--- src/rtl/bpred_ctrl.sv ---
// Branch predictor and redirect controller: a 2-bit saturating counter table for
// fetch-time prediction, a fixed-length flush sequencer and debug event counters.
module bpred_ctrl #(
  parameter int IDX_BITS     = 4,
  parameter int FLUSH_CYCLES = 2
) (
  input  logic        clk,
  input  logic        nreset,
  input  logic        ena,
  input  logic [31:0] fetch_pc,
  input  logic        fetch_is_branch,
  input  logic [31:0] fetch_imm,
  output logic        predict_taken,
  output logic [31:0] predict_target,
  input  logic        resolve_valid,
  input  logic [31:0] resolve_pc,
  input  logic        resolve_taken,
  input  logic        redirect,
  output logic        flush,
  output logic [15:0] branch_cnt,
  output logic [15:0] miss_cnt
);

  localparam int          ENTRIES = 1 << IDX_BITS;
  localparam logic [3:0]  RELOAD  = 4'(FLUSH_CYCLES - 1);

  typedef enum logic {IDLE, FLUSH} state_t;

  logic [1:0]          pht_q [ENTRIES];
  logic [1:0]          entry_d;
  logic [IDX_BITS-1:0] fetch_idx;
  logic [IDX_BITS-1:0] resolve_idx;
  logic [31:0]         target_sum;
  logic [15:0]         branch_cnt_q, branch_cnt_d;
  logic [15:0]         miss_cnt_q, miss_cnt_d;
  state_t              state_q, state_d;
  logic [3:0]          cnt_q, cnt_d;
  logic                unused_pc_bits;

  assign fetch_idx      = fetch_pc[IDX_BITS+1:2];
  assign resolve_idx    = resolve_pc[IDX_BITS+1:2];
  assign unused_pc_bits = ^{resolve_pc[31:IDX_BITS+2], resolve_pc[1:0]};

  // The read sees the pre-edge table contents; a same-cycle resolve is not bypassed.
  assign predict_taken  = fetch_is_branch & pht_q[fetch_idx][1] & ~flush;
  assign target_sum     = fetch_pc + fetch_imm;
  assign predict_target = {target_sum[31:1], 1'b0};

  always_comb begin
    entry_d = pht_q[resolve_idx];
    if (resolve_taken) begin
      if (entry_d != 2'b11) entry_d = entry_d + 2'b01;
    end else begin
      if (entry_d != 2'b00) entry_d = entry_d - 2'b01;
    end
  end

  always_ff @(posedge clk or negedge nreset) begin
    if (!nreset) begin
      for (int i = 0; i < ENTRIES; i++) pht_q[i] <= 2'b01;
    end else if (ena && resolve_valid) begin
      pht_q[resolve_idx] <= entry_d;
    end
  end

  // Only redirects that coincide with a branch resolution count as mispredicts.
  always_comb begin
    branch_cnt_d = branch_cnt_q;
    miss_cnt_d   = miss_cnt_q;
    if (ena && resolve_valid) begin
      branch_cnt_d = branch_cnt_q + 16'd1;
      if (redirect) miss_cnt_d = miss_cnt_q + 16'd1;
    end
  end

  always_ff @(posedge clk or negedge nreset) begin
    if (!nreset) begin
      branch_cnt_q <= '0;
      miss_cnt_q   <= '0;
    end else begin
      branch_cnt_q <= branch_cnt_d;
      miss_cnt_q   <= miss_cnt_d;
    end
  end

  assign branch_cnt = branch_cnt_q;
  assign miss_cnt   = miss_cnt_q;

  always_ff @(posedge clk or negedge nreset) begin
    if (!nreset) begin
      state_q <= IDLE;
      cnt_q   <= '0;
    end else begin
      state_q <= state_d;
      cnt_q   <= cnt_d;
    end
  end

  // A redirect during a flush restarts the full flush window.
  always_comb begin
    state_d = state_q;
    cnt_d   = cnt_q;
    if (ena) begin
      case (state_q)
        IDLE: begin
          if (redirect) begin
            state_d = FLUSH;
            cnt_d   = RELOAD;
          end
        end
        FLUSH: begin
          if (redirect) begin
            cnt_d = RELOAD;
          end else if (cnt_q == 4'd0) begin
            state_d = IDLE;
          end else begin
            cnt_d = cnt_q - 4'd1;
          end
        end
        default: state_d = IDLE;
      endcase
    end
  end

  always_comb begin
    flush = (state_q == FLUSH);
  end

endmodule
--- config.mk ---
export PLATFORM = asap7
export DESIGN_NAME = bpred_ctrl
export DESIGN_NICKNAME = d
export VERILOG_FILES = /design/src/rtl/bpred_ctrl.sv
export SDC_FILE = /design/constraint.sdc
export NUM_CORES = 1
export LEC_CHECK = 0
export ABC_AREA = 1
export BUFFER_PORTS_ARGS = -buffer_cell BUFx2_ASAP7_75t_R
export CAP_MARGIN = 30
export CORE_MARGIN = 3
export CORE_UTILIZATION = 62
export CORNER = BC
export CTS_CLUSTER_SIZE = 20
export DETAILED_ROUTE_END_ITERATION = 12
export HOLD_SLACK_MARGIN = 8.0
export PLACE_DENSITY = 0.86
export SLEW_MARGIN = 20
export SYNTH_ARGS = -nofsm -noshare
export SYNTH_HDL_FRONTEND = slang
export SYNTH_SLANG_ARGS = --single-unit
--- constraint.sdc ---
# times in ps, capacitances in fF
create_clock -name clk -period 670 [get_ports clk]
set_input_delay 134 -clock clk [delete_from_list [all_inputs] [get_ports clk]]
set_output_delay 134 -clock clk [all_outputs]
set_load 5 [all_outputs]
* Word-level counts from Yosys, hierarchy flattened *
Cells that the tools add are included.

storage, ports and cells
  register bits = 69
  input port bits = 103
  output and inout bits = 66

operators by class
  add/sub/neg operators = 6
  eq/ne operators = 3
  $lt $le $gt $ge = 3
  multiplexer cells = 20
  reduce and logical (&&, ||, !) cells = 6
  bitwise logic cells = 5

operator list
  cell                                                                           count
  16-bit by 1-bit adder with 16-bit output (second input constant)               2
  32-bit adder                                                                   1
  32-bit bitwise mux                                                             1
  2-bit binary-select mux with 4-bit select                                      2
  2-bit 2-to-1 mux                                                               8
  4-bit 2-to-1 mux                                                               3
  5-bit >= comparator (second input constant)                                    2
  4-bit NOT with 5-bit output                                                    2
  2-bit demux with 4-bit select                                                  1
  4-bit case mux with 2 select lines                                             1
  5-bit by 1-bit less-than comparator with 1-bit output (second input constant)  1
  4-bit zero test                                                                1
  2-bit != test (second input constant)                                          2
  4-bit by 1-bit subtractor with 4-bit output (second input constant)            1
  1-bit 2-to-1 mux                                                               3
  3-bit != test (second input constant)                                          1
  3-bit AND reduction                                                            1
  2-bit by 1-bit adder with 2-bit output (second input constant)                 1
  1-bit bitwise AND                                                              2
  1-bit logical AND                                                              2
  1-bit case mux with 2 select lines                                             1
  2-bit AND reduction                                                            1
  2-bit nonzero test                                                             1
  2-bit by 1-bit subtractor with 2-bit output (second input constant)            1
  1-bit NOT                                                                      1

* Longest topological paths before layout *
Gate-level depths: netlist of run 1.

  depth in word-level cells = 8
  mapped depth = 11
  gate-level depth less buffers = 10

* Worst setup path before layout of run 1 *
No wires, ideal clock.

  path type = input to output
  start = input fetch_pc[2]
  end = output predict_target[28]
  required time = 536.0 ps
  setup slack = 247.2 ps
  arrival time = 288.8 ps
  stages = 9
  path through = BUFx2 > XOR2x2 > NAND3x1 > NAND2x1 > INVx1 > NOR2x1 > OAI21x1 > NAND2x1 > XNOR2x2

on the way
  word-level cells in the longest chain between the ends = 1

RTL lines
  item                line  text
  start: declaration  10    input logic [31:0] fetch_pc,
  32-bit adder        46    assign target_sum = fetch_pc + fetch_imm;
  end: declaration    14    output logic [31:0] predict_target,

Every way passes these cells.

* Final worst setup path of run 1 *
  start = input fetch_pc[0]
  end = output predict_target[28]

Same word-level chain as after synthesis.

==> metrics list, run 1 <==
* Total power: 0.000711 W
- For this run, the total global-route usage over all layers was measured as 7.59%.
- Hold Worst Slack: 39.9 ps
- Top cells by area in the synthesized netlist: DFFASRHQNx1_ASAP7_75t_R, NOR2x1_ASAP7_75t_R, AOI21x1_ASAP7_75t_R
- In the post-synthesis netlist, the cell with the most instances is NOR2x1_ASAP7_75t_R.
- Arrival time at the worst endpoint: 327 ps
- Number of violations reported at the end of detailed-routing iteration 0: 174
* Starting utilization of the core area: 64.3%
* Die outline area: 376 um^2
- Switching pwr: 0.000333 W
- In the post-route analysis, the smallest setup slack over all paths is 209 ps.
- Combinational group share of total power: 56.4%
* Synth Register Bits: 69
- Counting flops with an async set or reset pin after synthesis yields a share of 100%.
* Hold Buf Count CTS: 0
- Setup violations remaining at the end of the flow were counted as 0.
* Total of max-cap violations: 0
- Summing every instance area after synthesis gives 111 um^2.
- For this design, the sink count on the clock tree is 69.
- No sink is reached through more buffers than the 2 on the longest clock path.
- # rows: 48
* Count of cell types in the netlist: 34
* Top cell type's share of synthesized area: 23.5%
- For this design the top-level I/O count stands at 169.
- Cells fill 73.5% of the core in the end.
* Height of the die: 19.4 um
* Slowest cell delay on critical path: 22 ps
- Cells traversed along the worst timing path: BUFx2 -> AND2x2 -> FAx1 -> INVx1 -> NAND3x1 -> NAND2x1 -> INVx1 -> NOR2x1 -> OAI21x1 -> NAND2x1 -> XNOR2x2 -> BUFx2
- The number of antenna diodes in the final layout is 0.
* Result of the run: finished, final reports clean
- Ys Warns: 1
* Endpoint kind of the worst setup timing path: output pin
- Counting the buffers created by CTS gives 9.
- Worst-case vdd ir drop: 2.14 mV
* Total gr overflow: 0
* Clock input transition at the sequential cells of the worst setup and hold paths: 19 ps
- CTS built an H-tree with a depth of 3.
- Clock latency on the worst-skew pair, taken at its later pin, is 47 ps.
- Number of global-route vias before repair: 7646
- For the pin with the worst max-slew slack, the measured transition is 139 ps.
- Net switching is 46.8% of the power.
- Data required, critical path: 536 ps
- After synthesis, flip-flops and latches occupy 23.5% of the total area.
* WL per Instance: 1.96 um
- Die W: 19.4 um
- The share of total power dissipated in the clock network is 14.2%.
- Synth Area per Inst: 0.121 um^2
* Internal: 0.000378 W
- Share of the clock period used by the worst path after layout: 68.9%
* Total power divided by cell area: 5600 nW/um^2
* Final hold violations: 0
* Remaining number of nets flagged by the antenna check after routing: 0
* First-pass DRT Iterations: 4
- The clock period could shrink to 461 ps.
- Final slew viol count: 0
- Along the worst path, the maximum fanout reaches 3.
* Average vias per placed instance: 6.62
- The worst setup path is launched from an input pin.
- Setup clock skew after layout: 3.53 ps
* CTS tree: built
- Layout cell share with drive strength beyond 1: 26.2%
- Setup repair after global routing missed its margin: no
- Synthesis handed over a netlist of 920 instances.
* Largest net degree at the start of global routing: 36
* Layout overhead on the synthesized area: 14.3%
- Per report_power, the sequential group accounts for 29.4% of the total.
- Floorplan Core Area: 173 um^2
- The count of buffers added on input and output ports is 139.
- Slowest stage cell, crit path: NAND3x1_ASAP7_75t_R
* Detail Placement HPWL: 2.12 mm
- Routability-driven placement finished with a final weighted congestion of 0.586.
* First-pass GRT wire length: 3.77 mm
* Final Routed Wirelength: 2.40 mm
- Number of remaining DRC errors: 0
- In this run, post-CTS repair resized a total of 0 instances.
- Post-synthesis cell type with the largest combined area: DFFASRHQNx1_ASAP7_75t_R
- For this design the static power due to leakage is 70.0 nW.
* Most common flop cell mapped by yosys: DFFASRHQNx1_ASAP7_75t_R
* Final net count: 1230
- In this run the clock root is driven by a BUFx4_ASAP7_75t_R.
- Filler Cell Count: 972
- The critical path is of the input pin to output pin type.
- Top post-synthesis cells by count: NOR2x1_ASAP7_75t_R, NAND2x1_ASAP7_75t_R, INVx1_ASAP7_75t_R, AOI21x1_ASAP7_75t_R, DFFASRHQNx1_ASAP7_75t_R
- Setup TNS Final: 0 ps
- Worst relative slew slack: 56.4%
- Based on the critical path, the design can be clocked at up to 2.17 GHz.
* HP Class: register to register
- The number of setup buffers added after CTS is 0.
- Number of vias after detailed routing: 8118
- Timing analysis after detailed placement gives a worst setup slack of 206 ps.
## sequential cells by signal (all words and copies together) (netlist names)
signal,cells
flush,1
pht_q,32
branch_cnt,16
miss_cnt,16
cnt_q,4
## power groups by stage
stage,combinational (W),sequential (W),clock (W)
after floorplan,0.000326,0.000208,0
after global placement,0.000398,0.000212,0
after detailed placement,0.000403,0.000212,0
after CTS,0.000404,0.000209,0.000103
after global routing,0.000419,0.000211,0.000108
final,0.000401,0.000209,0.000101
## cell families (layout without fill, tap and decap cells)
| group | after synthesis | count (layout) | synth area share, % |
|---|---|---|---|
| other | 2 | 70 | 0.0787 |
| XOR/XNOR | 91 | 91 | 13.1 |
| AND/OR/NAND/NOR | 398 | 398 | 34.4 |
| flip-flops | 69 | 69 | 23.5 |
| adder cells (fa/ha/maj) | 2 | 2 | 0.302 |
| AO/OA/AOI/OAI | 211 | 211 | 21.6 |
| buffers and inverters | 147 | 289 | 6.96 |
## area by class of cell
type / instances / area [um^2] / share of cell area (%)
Multi-Input combinational cell: 702 / 77.2 / 60.8
Tie cell: 70 / 3.06 / 2.41
Tap cell: 96 / 2.80 / 2.20
Timing Repair Buffer: 141 / 10.4 / 8.16
Sequential cell: 69 / 26.2 / 20.6
Clock buffer: 10 / 1.09 / 0.861
Inverter: 133 / 5.93 / 4.67
Clock inverter: 5 / 0.423 / 0.333
## stage by stage
| stage | instance area (um^2) | std cells |
|---|---|---|
| after floorplan | 114 | 988 |
| after global placement | 125 | 1210 |
| after detailed placement | 126 | 1211 |
| after CTS | 127 | 1226 |
| after global routing | 127 | 1226 |
| final | 127 | 1226 |
## critical path, delay by kind of cell
kind | cells | cell delay [ps]
AO/OA/AOI/OAI | 1 | 14
XOR/XNOR | 1 | 21
adder cells (fa/ha/maj) | 1 | 15
buffers and inverters | 4 | 59
AND/OR/NAND/NOR | 5 | 81
## worst paths after layout
| kind | from | to | slack (ps) | cells after the start |
|---|---|---|---|---|
| setup / recovery | fetch_pc[0] | predict_target[28] | 209 | 12 |
| hold / removal | cnt_q[3] | cnt_q[3] | 40 | 1 |
| setup reg to reg | pht_q[26] | pht_q[17] | 463 | 8 |
| hold reg to reg | cnt_q[3] | cnt_q[3] | 40 | 1 |
| max in group asynchronous | nreset | pht_q[14] | 444 | 2 |
| min in group asynchronous | nreset | miss_cnt[14] | 99 | 1 |
## per-layer routing
layer / global-route usage [%] / vias to the layer above / wire length (um)
M4: 1.79 / 113 / 205
M3: 15.6 / 448 / 1170
M6: 0 / 0 / 0
M7: 0 / - / 0
M5: 3.50 / 2 / 178
M1: - / 3239 / -
M2: 15.9 / 4316 / 850
## cells in the final DEF, fill, tap and decap left out, types with 2 or more instances in the layout
cell,n
OAI21x1_ASAP7_75t_R,60
AO32x1_ASAP7_75t_R,2
OA21x2_ASAP7_75t_R,10
NAND2x2_ASAP7_75t_R,6
INVx5_ASAP7_75t_R,2
AND2x2_ASAP7_75t_R,23
NOR2x2_ASAP7_75t_R,5
NAND2x1_ASAP7_75t_R,138
XOR2x2_ASAP7_75t_R,60
AND4x1_ASAP7_75t_R,2
NOR3x1_ASAP7_75t_R,7
NAND3x1_ASAP7_75t_R,27
DFFASRHQNx1_ASAP7_75t_R,69
BUFx2_ASAP7_75t_R,139
XNOR2x2_ASAP7_75t_R,31
AND3x1_ASAP7_75t_R,25
NOR2x1_ASAP7_75t_R,161
TIEHIx1_ASAP7_75t_R,69
AOI21x1_ASAP7_75t_R,116
INVx3_ASAP7_75t_R,3
AO21x1_ASAP7_75t_R,20
BUFx4_ASAP7_75t_R,9
INVx1_ASAP7_75t_R,131
Note: power is estimated with default switching activity, not from simulation.
==> run 2: changes to the inputs <==
- CORE_UTILIZATION: 62 -> 58
- PLACE_DENSITY: 0.86 -> 0.81
- clock period: 670 -> 480 ps (I/O delays scaled with it)
==> metrics list, run 2 (same netlist as run 1, synthesis figures left out) <==
- In this run the post-CTS setup repair buffer count came out at 0.
- Number of levels the H-tree was split into: 3
- The first global-routing pass estimated 3.77 mm of wire.
- I/O pin cnt: 169
- Height of the die: 19.8 um
- Area of the multi-input gates: 77.2 um^2
- Across the whole layout, storage elements account for 26.2 um^2.
* Most frequent standard cell in the layout excluding fill and tap cells: NOR2x1_ASAP7_75t_R
- After routing, the total negative slack on setup checks comes to 0 ps.
- The completed layout was analyzed and its total power is 0.00100 W.
- The first detailed-routing pass ran for 4 iterations.
- The run finished with clean final reports.
* Number of clock sinks: 69
- Arrival time at the worst endpoint: 293 ps
- Once the clock tree was built, the resizer swapped 0 gates to a different size.
* Maximum achievable frequency: 2.57 GHz
* Worst setup path startpoint: fetch_pc[0]
- Clock buffers created by TritonCTS: 9
- The worst setup path is launched from an input pin.
* Leakage power total: 70.2 nW
* Number of cell instances on the worst register-to-register path: 8
- Die outline area: 394 um^2
- Endpoint kind of the worst setup timing path: output pin
- Number of global-route vias before repair: 7609
- In the layout the commonest cells are NOR2x1_ASAP7_75t_R, BUFx2_ASAP7_75t_R, NAND2x1_ASAP7_75t_R, INVx1_ASAP7_75t_R, AOI21x1_ASAP7_75t_R.
* HP Class: register to register
- Clock latency on the worst-skew pair, taken at its later pin, is 48 ps.
- The filler cells instantiated in the layout total 1080.
- Layout cell share with drive strength beyond 1: 26.3%
* Setup violations, final: 0
- Flip-flop count of the largest register after layout: 32
- I/O Buffers: 139
- Number of antenna diodes: 0
- Worst reg2reg path startpoint: pht_q[16]
- Floorplan Core Area: 186 um^2
- Aggregate global-route resource usage: 7.39%
- Layout overhead on the synthesized area: 14.5%
- Setup clock skew after layout: 3.29 ps
- Once detail routing completed, the nets flagged for antenna violations numbered 0.
* Average vias per placed instance: 6.59
- Starting utilization of the core area: 59.8%
- In this run, post-CTS hold repair placed 0 buffers.
- Cell at the root of the clock tree: BUFx4_ASAP7_75t_R
* Total power divided by cell area: 7870 nW/um^2
* Data required, critical path: 384 ps
- Worst relative slew slack: 46.8%
* Placement-stage worst setup slack: 91.2 ps
- Hold Worst Slack: 40.4 ps
- After detailed routing, the number of remaining DRC violations is 0.
* Total gr overflow: 0
* WS Path Type: input pin to output pin
* Final net count: 1230
- The final number of hold-violating endpoints is 0.
* Critical path endpoint: predict_target[28]
- Register ranked first by flip-flop count: pht_q
- Final worst path period need: 389 ps
* Post-Layout Cell Count: 1231
- In this run the horizontal extent of the chip is 19.8 um.
* Flop2flop setup slack: 275 ps
* Critical path peak fanout: 3
- Across the run, the number of max-cap violations was 0.
- Number of cells after detailed placement: 1215
- The wire-length estimate of the detail-placed layout is 2.13 mm.
- WL per Instance: 1.96 um
- Final Routed Wirelength: 2.41 mm
- The detailed router placed 8108 vias in this run.
* Weighted congestion at the end of routability-driven global placement: 0.578
* # rows: 50
- The longest clock path from root to sink contains 2 buffers.
- Clock-pin slew was measured on the worst setup and hold paths at 19 ps.
- The detailed router finished its first iteration with 149 violations.
- At the pin with the least slew margin, the transition time is 170 ps.
- Setup WS post-layout: 91.0 ps
* CTS tree: built
* Setup repair after global routing missed its margin: no
- VDD sags by at most 2.85 mV.
- The final count of pins violating max slew is 0.
- Reg-to-Reg End: pht_q[13]
- Entering global routing, the biggest net connects 39 pins.
* Share of the clock period used by the worst path after layout: 81.0%
==> run 2: cell count changes in the layout (fill, tap and decap cells not counted) <==
cell	delta
BUFx2_ASAP7_75t_R	+1
BUFx12_ASAP7_75t_R	+1
INVx4_ASAP7_75t_R	+1
BUFx6f_ASAP7_75t_R	-1
INVx5_ASAP7_75t_R	-1
BUFx8_ASAP7_75t_R	-1
BUFx10_ASAP7_75t_R	+1
==> run 2: layer usage <==
layer / wire, um / share of wire, % / track usage [%] / up-vias
M7: 0 / 0 / 0 / -
M6: 0 / 0 / 0 / 0
M5: 173 / 7.2 / 3.28 / 0
M4: 236 / 9.8 / 2.53 / 115
M3: 1170 / 49 / 14.9 / 395
M2: 828 / 34 / 15.2 / 4358
M1: - / - / - / 3240
==> run 2: worst max-delay path, stage by stage <==
cell and delay (ps):
BUFx2_ASAP7_75t_R 12, AND2x2_ASAP7_75t_R 18, FAx1_ASAP7_75t_R 15, INVx1_ASAP7_75t_R 18, NAND3x1_ASAP7_75t_R 23, NAND2x1_ASAP7_75t_R 16
INVx1_ASAP7_75t_R 11, NOR2x1_ASAP7_75t_R 16, OAI21x1_ASAP7_75t_R 14, NAND2x1_ASAP7_75t_R 10, XNOR2x2_ASAP7_75t_R 21, BUFx2_ASAP7_75t_R 19
==> run 2: area by class of cell <==
type                    count  share of cell area, %
clock buffers              11                  0.962
flip-flops and latches     69                   20.5
multi-input cells         702                   60.6
tie cells                  70                   2.40
well taps                 100                   2.29
inverters                 133                   4.66
repair buffers            141                   8.19
clock inverters             5                  0.321
==> run 2: report_power, final <==
part	internal [W]	leakage, nW	switching [W]
clock	0.0000674	1.25	0.0000829
combinational	0.000215	61.0	0.000345
sequential	0.000253	7.94	0.0000378
==> run 2: worst min-delay path by stage <==
stage,slack (ps),from,to,cells past startpoint
CTS,40,cnt_q[1],cnt_q[1],1
finish,40,cnt_q[1],cnt_q[1],1
detailed placement,40,cnt_q[1],cnt_q[1],1
global placement,39,cnt_q[3],cnt_q[3],1
floorplan,38,cnt_q[1],cnt_q[1],1
global route,41,cnt_q[1],cnt_q[1],1
==> run 2: per-stage QoR <==
stage / cell area [um^2] / util, %
global placement: 125 / 67.5
detailed placement: 126 / 67.6
finish: 127 / 68.5
global route: 127 / 68.5
CTS: 127 / 68.5
floorplan: 114 / -
==> run 3: changes to the inputs <==
- clock period: 480 -> 400 ps (I/O delays scaled with it)
==> metrics list, run 3 (same netlist as run 1, synthesis figures left out) <==
- The run finished with clean final reports.
- The final number of hold-violating endpoints came to 0.
- The final count of pins violating max slew is 0.
- Based on the critical path, the design can be clocked at up to 2.82 GHz.
* Number of vias after detailed routing: 8115
- Most frequent standard cell in the layout excluding fill and tap cells: NOR2x1_ASAP7_75t_R
- Setup repair after global routing left no endpoint under its margin.
* Die outline area: 394 um^2
* Setup clock skew after layout: 4.35 ps
- In this run the deepest clock path goes through 2 buffers.
* Detail Placement HPWL: 2.16 mm
- Setup violations remaining at the end of the flow were counted as 0.
- HP Class: input pin to asynchronous set/reset pin
- STA classifies the critical path startpoint as an input pin.
* Worst relative slew slack: 58.1%
* Worst reg2reg path startpoint: pht_q[29]
* Number of remaining DRC errors: 0
- I/O pin cnt: 169
- Post-CTS timing repair inserted 0 buffers for setup.
- WS Path Type: input pin to output pin
- Layout cell share with drive strength beyond 1: 26.4%
- Relative to the synthesized area, the layout overhead comes to 15.3%.
* Critical path peak fanout: 3
- I/O Buffers: 139
* Hold Worst Slack: 30.2 ps
- The worst register-to-register path ends at pht_q[17].
- At the worst endpoint, the required time is 320 ps.
- Slowest cell delay on critical path: 22 ps
- First-pass DRT Iterations: 4
- Number of global-route vias before repair: 7582
* First-pass GRT wire length: 3.79 mm
- The largest individual stage delay along the critical path comes from the cell NAND3x1_ASAP7_75t_R.
- Clock tree synthesis found a total of 69 sinks.
- The worst register-to-register path has a depth of 7.
- The initial utilization of the core area, before any placement, comes to 59.8%.
* Worst-case vdd ir drop: 4.02 mV
- Leakage power total: 71.1 nW
- Worst setup path startpoint: fetch_pc[0]
- In this run the power density over the cells is 9590 nW/um^2.
- Number of levels the H-tree was split into: 3
* Die W: 19.8 um
- The repair_antennas step left the layout with diodes totalling 0.
- The tree is rooted in a BUFx4_ASAP7_75t_R.
- The number of hold buffers added after CTS was 0.
* Resized Gates After CTS: 0
- Counting the fill cells in the layout gives 1099.
- Floorplan Core Area: 186 um^2
- Clock buffers created by TritonCTS: 9
- Endpoint kind of the worst setup timing path: output pin
- Weighted congestion at the end of routability-driven global placement: 0.582
- Dividing the final minimum period by the clock period gives 88.7%.
* CTS tree: built
- WL per Instance: 1.97 um
- Setup total negative slack on the finished layout was measured at 0 ps.
- Clock input transition at the sequential cells of the worst setup and hold paths: 21 ps
- Average vias per placed instance: 6.58
- Transition time at the pin with the least slew margin: 134 ps
- Cells traversed along the worst timing path: BUFx2 -> AND2x2 -> FAx1 -> INVx1 -> NAND3x1 -> NAND2x1 -> INVx1 -> NOR2x1 -> OAI21x1 -> NAND2x1 -> XNOR2x2 -> BUFx2
- Final worst path period need: 355 ps
* Arrival time at the worst endpoint: 275 ps
* Total of max-cap violations: 0
- For this block, the initial DRC count from the detailed router was 135.
- From bottom edge to top edge, the die measures 19.8 um.
- Aggregate global-route resource usage: 7.43%
- The setup check on the worst reg-to-reg path leaves a slack of 190 ps.
- Final net count: 1232
- Entering global routing, the biggest net connects 30 pins.
* Flip-flop count of the largest register after layout: 32
- Highest-count cells in the layout ignoring fill and taps: NOR2x1_ASAP7_75t_R, BUFx2_ASAP7_75t_R, NAND2x1_ASAP7_75t_R, INVx1_ASAP7_75t_R, AOI21x1_ASAP7_75t_R
* Total gr overflow: 0
* # rows: 50
* Final Routed Wirelength: 2.43 mm
- Register ranked first by flip-flop count: pht_q
* Remaining number of nets flagged by the antenna check after routing: 0
* Clock latency at the later pin of the worst-skew pair: 48 ps
[run 3: cell count changes in the layout (fill, tap and decap cells not counted)]
cell / before / now
BUFx16f_ASAP7_75t_R: 0 / 2
BUFx12_ASAP7_75t_R: 1 / 2
BUFx2_ASAP7_75t_R: 140 / 139
BUFx8_ASAP7_75t_R: 0 / 1
INVx3_ASAP7_75t_R: 3 / 2
[run 3: routing by layer]
| metal | share of wire (%) | global-route usage (%) | wire length [um] |
|---|---|---|---|
| M2 | 35 | 15.6 | 853 |
| M4 | 9.4 | 2.21 | 228 |
| M7 | 0 | 0 | 0 |
| M6 | 0 | 0 | 0 |
| M5 | 6.9 | 3.07 | 167 |
| M3 | 49 | 15.2 | 1180 |
[run 3: final cells by class]
cell class	count	area, um^2	area share (%)
multi-input cells	702	77.2	60.2
clock inverters	4	0.335	0.262
well taps	100	2.92	2.27
flip-flops and latches	69	26.2	20.4
tie cells	70	3.06	2.39
repair buffers	143	11.1	8.63
clock buffers	12	1.56	1.22
inverters	133	5.93	4.63
[run 3: worst max path at each step]
stage | cells past startpoint | endpoint
2_1_floorplan | 9 | predict_target[28]
3_3_place_gp | 12 | predict_target[28]
3_5_place_dp | 12 | predict_target[28]
4_1_cts | 12 | predict_target[28]
5_1_grt | 12 | predict_target[28]
6_report | 12 | predict_target[28]
[run 3: critical path, delay by kind of cell]
family | cells | cell delay, ps
AO/OA/AOI/OAI | 1 | 15
adder cells (fa/ha/maj) | 1 | 15
AND/OR/NAND/NOR | 5 | 81
buffers and inverters | 4 | 59
XOR/XNOR | 1 | 21
[run 3: through the flow]
stage | total power (W) | cells | setup WS, ps | instance area (um^2) | util (%)
floorplan | 0.000894 | 988 | 85.2 | 114 | -
global placement | 0.00102 | 1214 | 45.1 | 125 | 67.5
detailed placement | 0.00104 | 1217 | 44.6 | 126 | 68.0
CTS | 0.00124 | 1233 | 43.8 | 128 | 69.0
global route | 0.00127 | 1233 | 38.1 | 128 | 69.0
finish | 0.00123 | 1233 | 45.1 | 128 | 69.0
[run 3: where the power goes]
group / switching, W / total (W) / leakage, nW / internal, W
Sequential: 0.0000472 / 0.000350 / 7.94 / 0.000303
Clock: 0.0000999 / 0.000204 / 1.54 / 0.000104
Combinational: 0.000415 / 0.000675 / 61.6 / 0.000260
Total: 0.000562 / 0.00123 / 71.1 / 0.000668
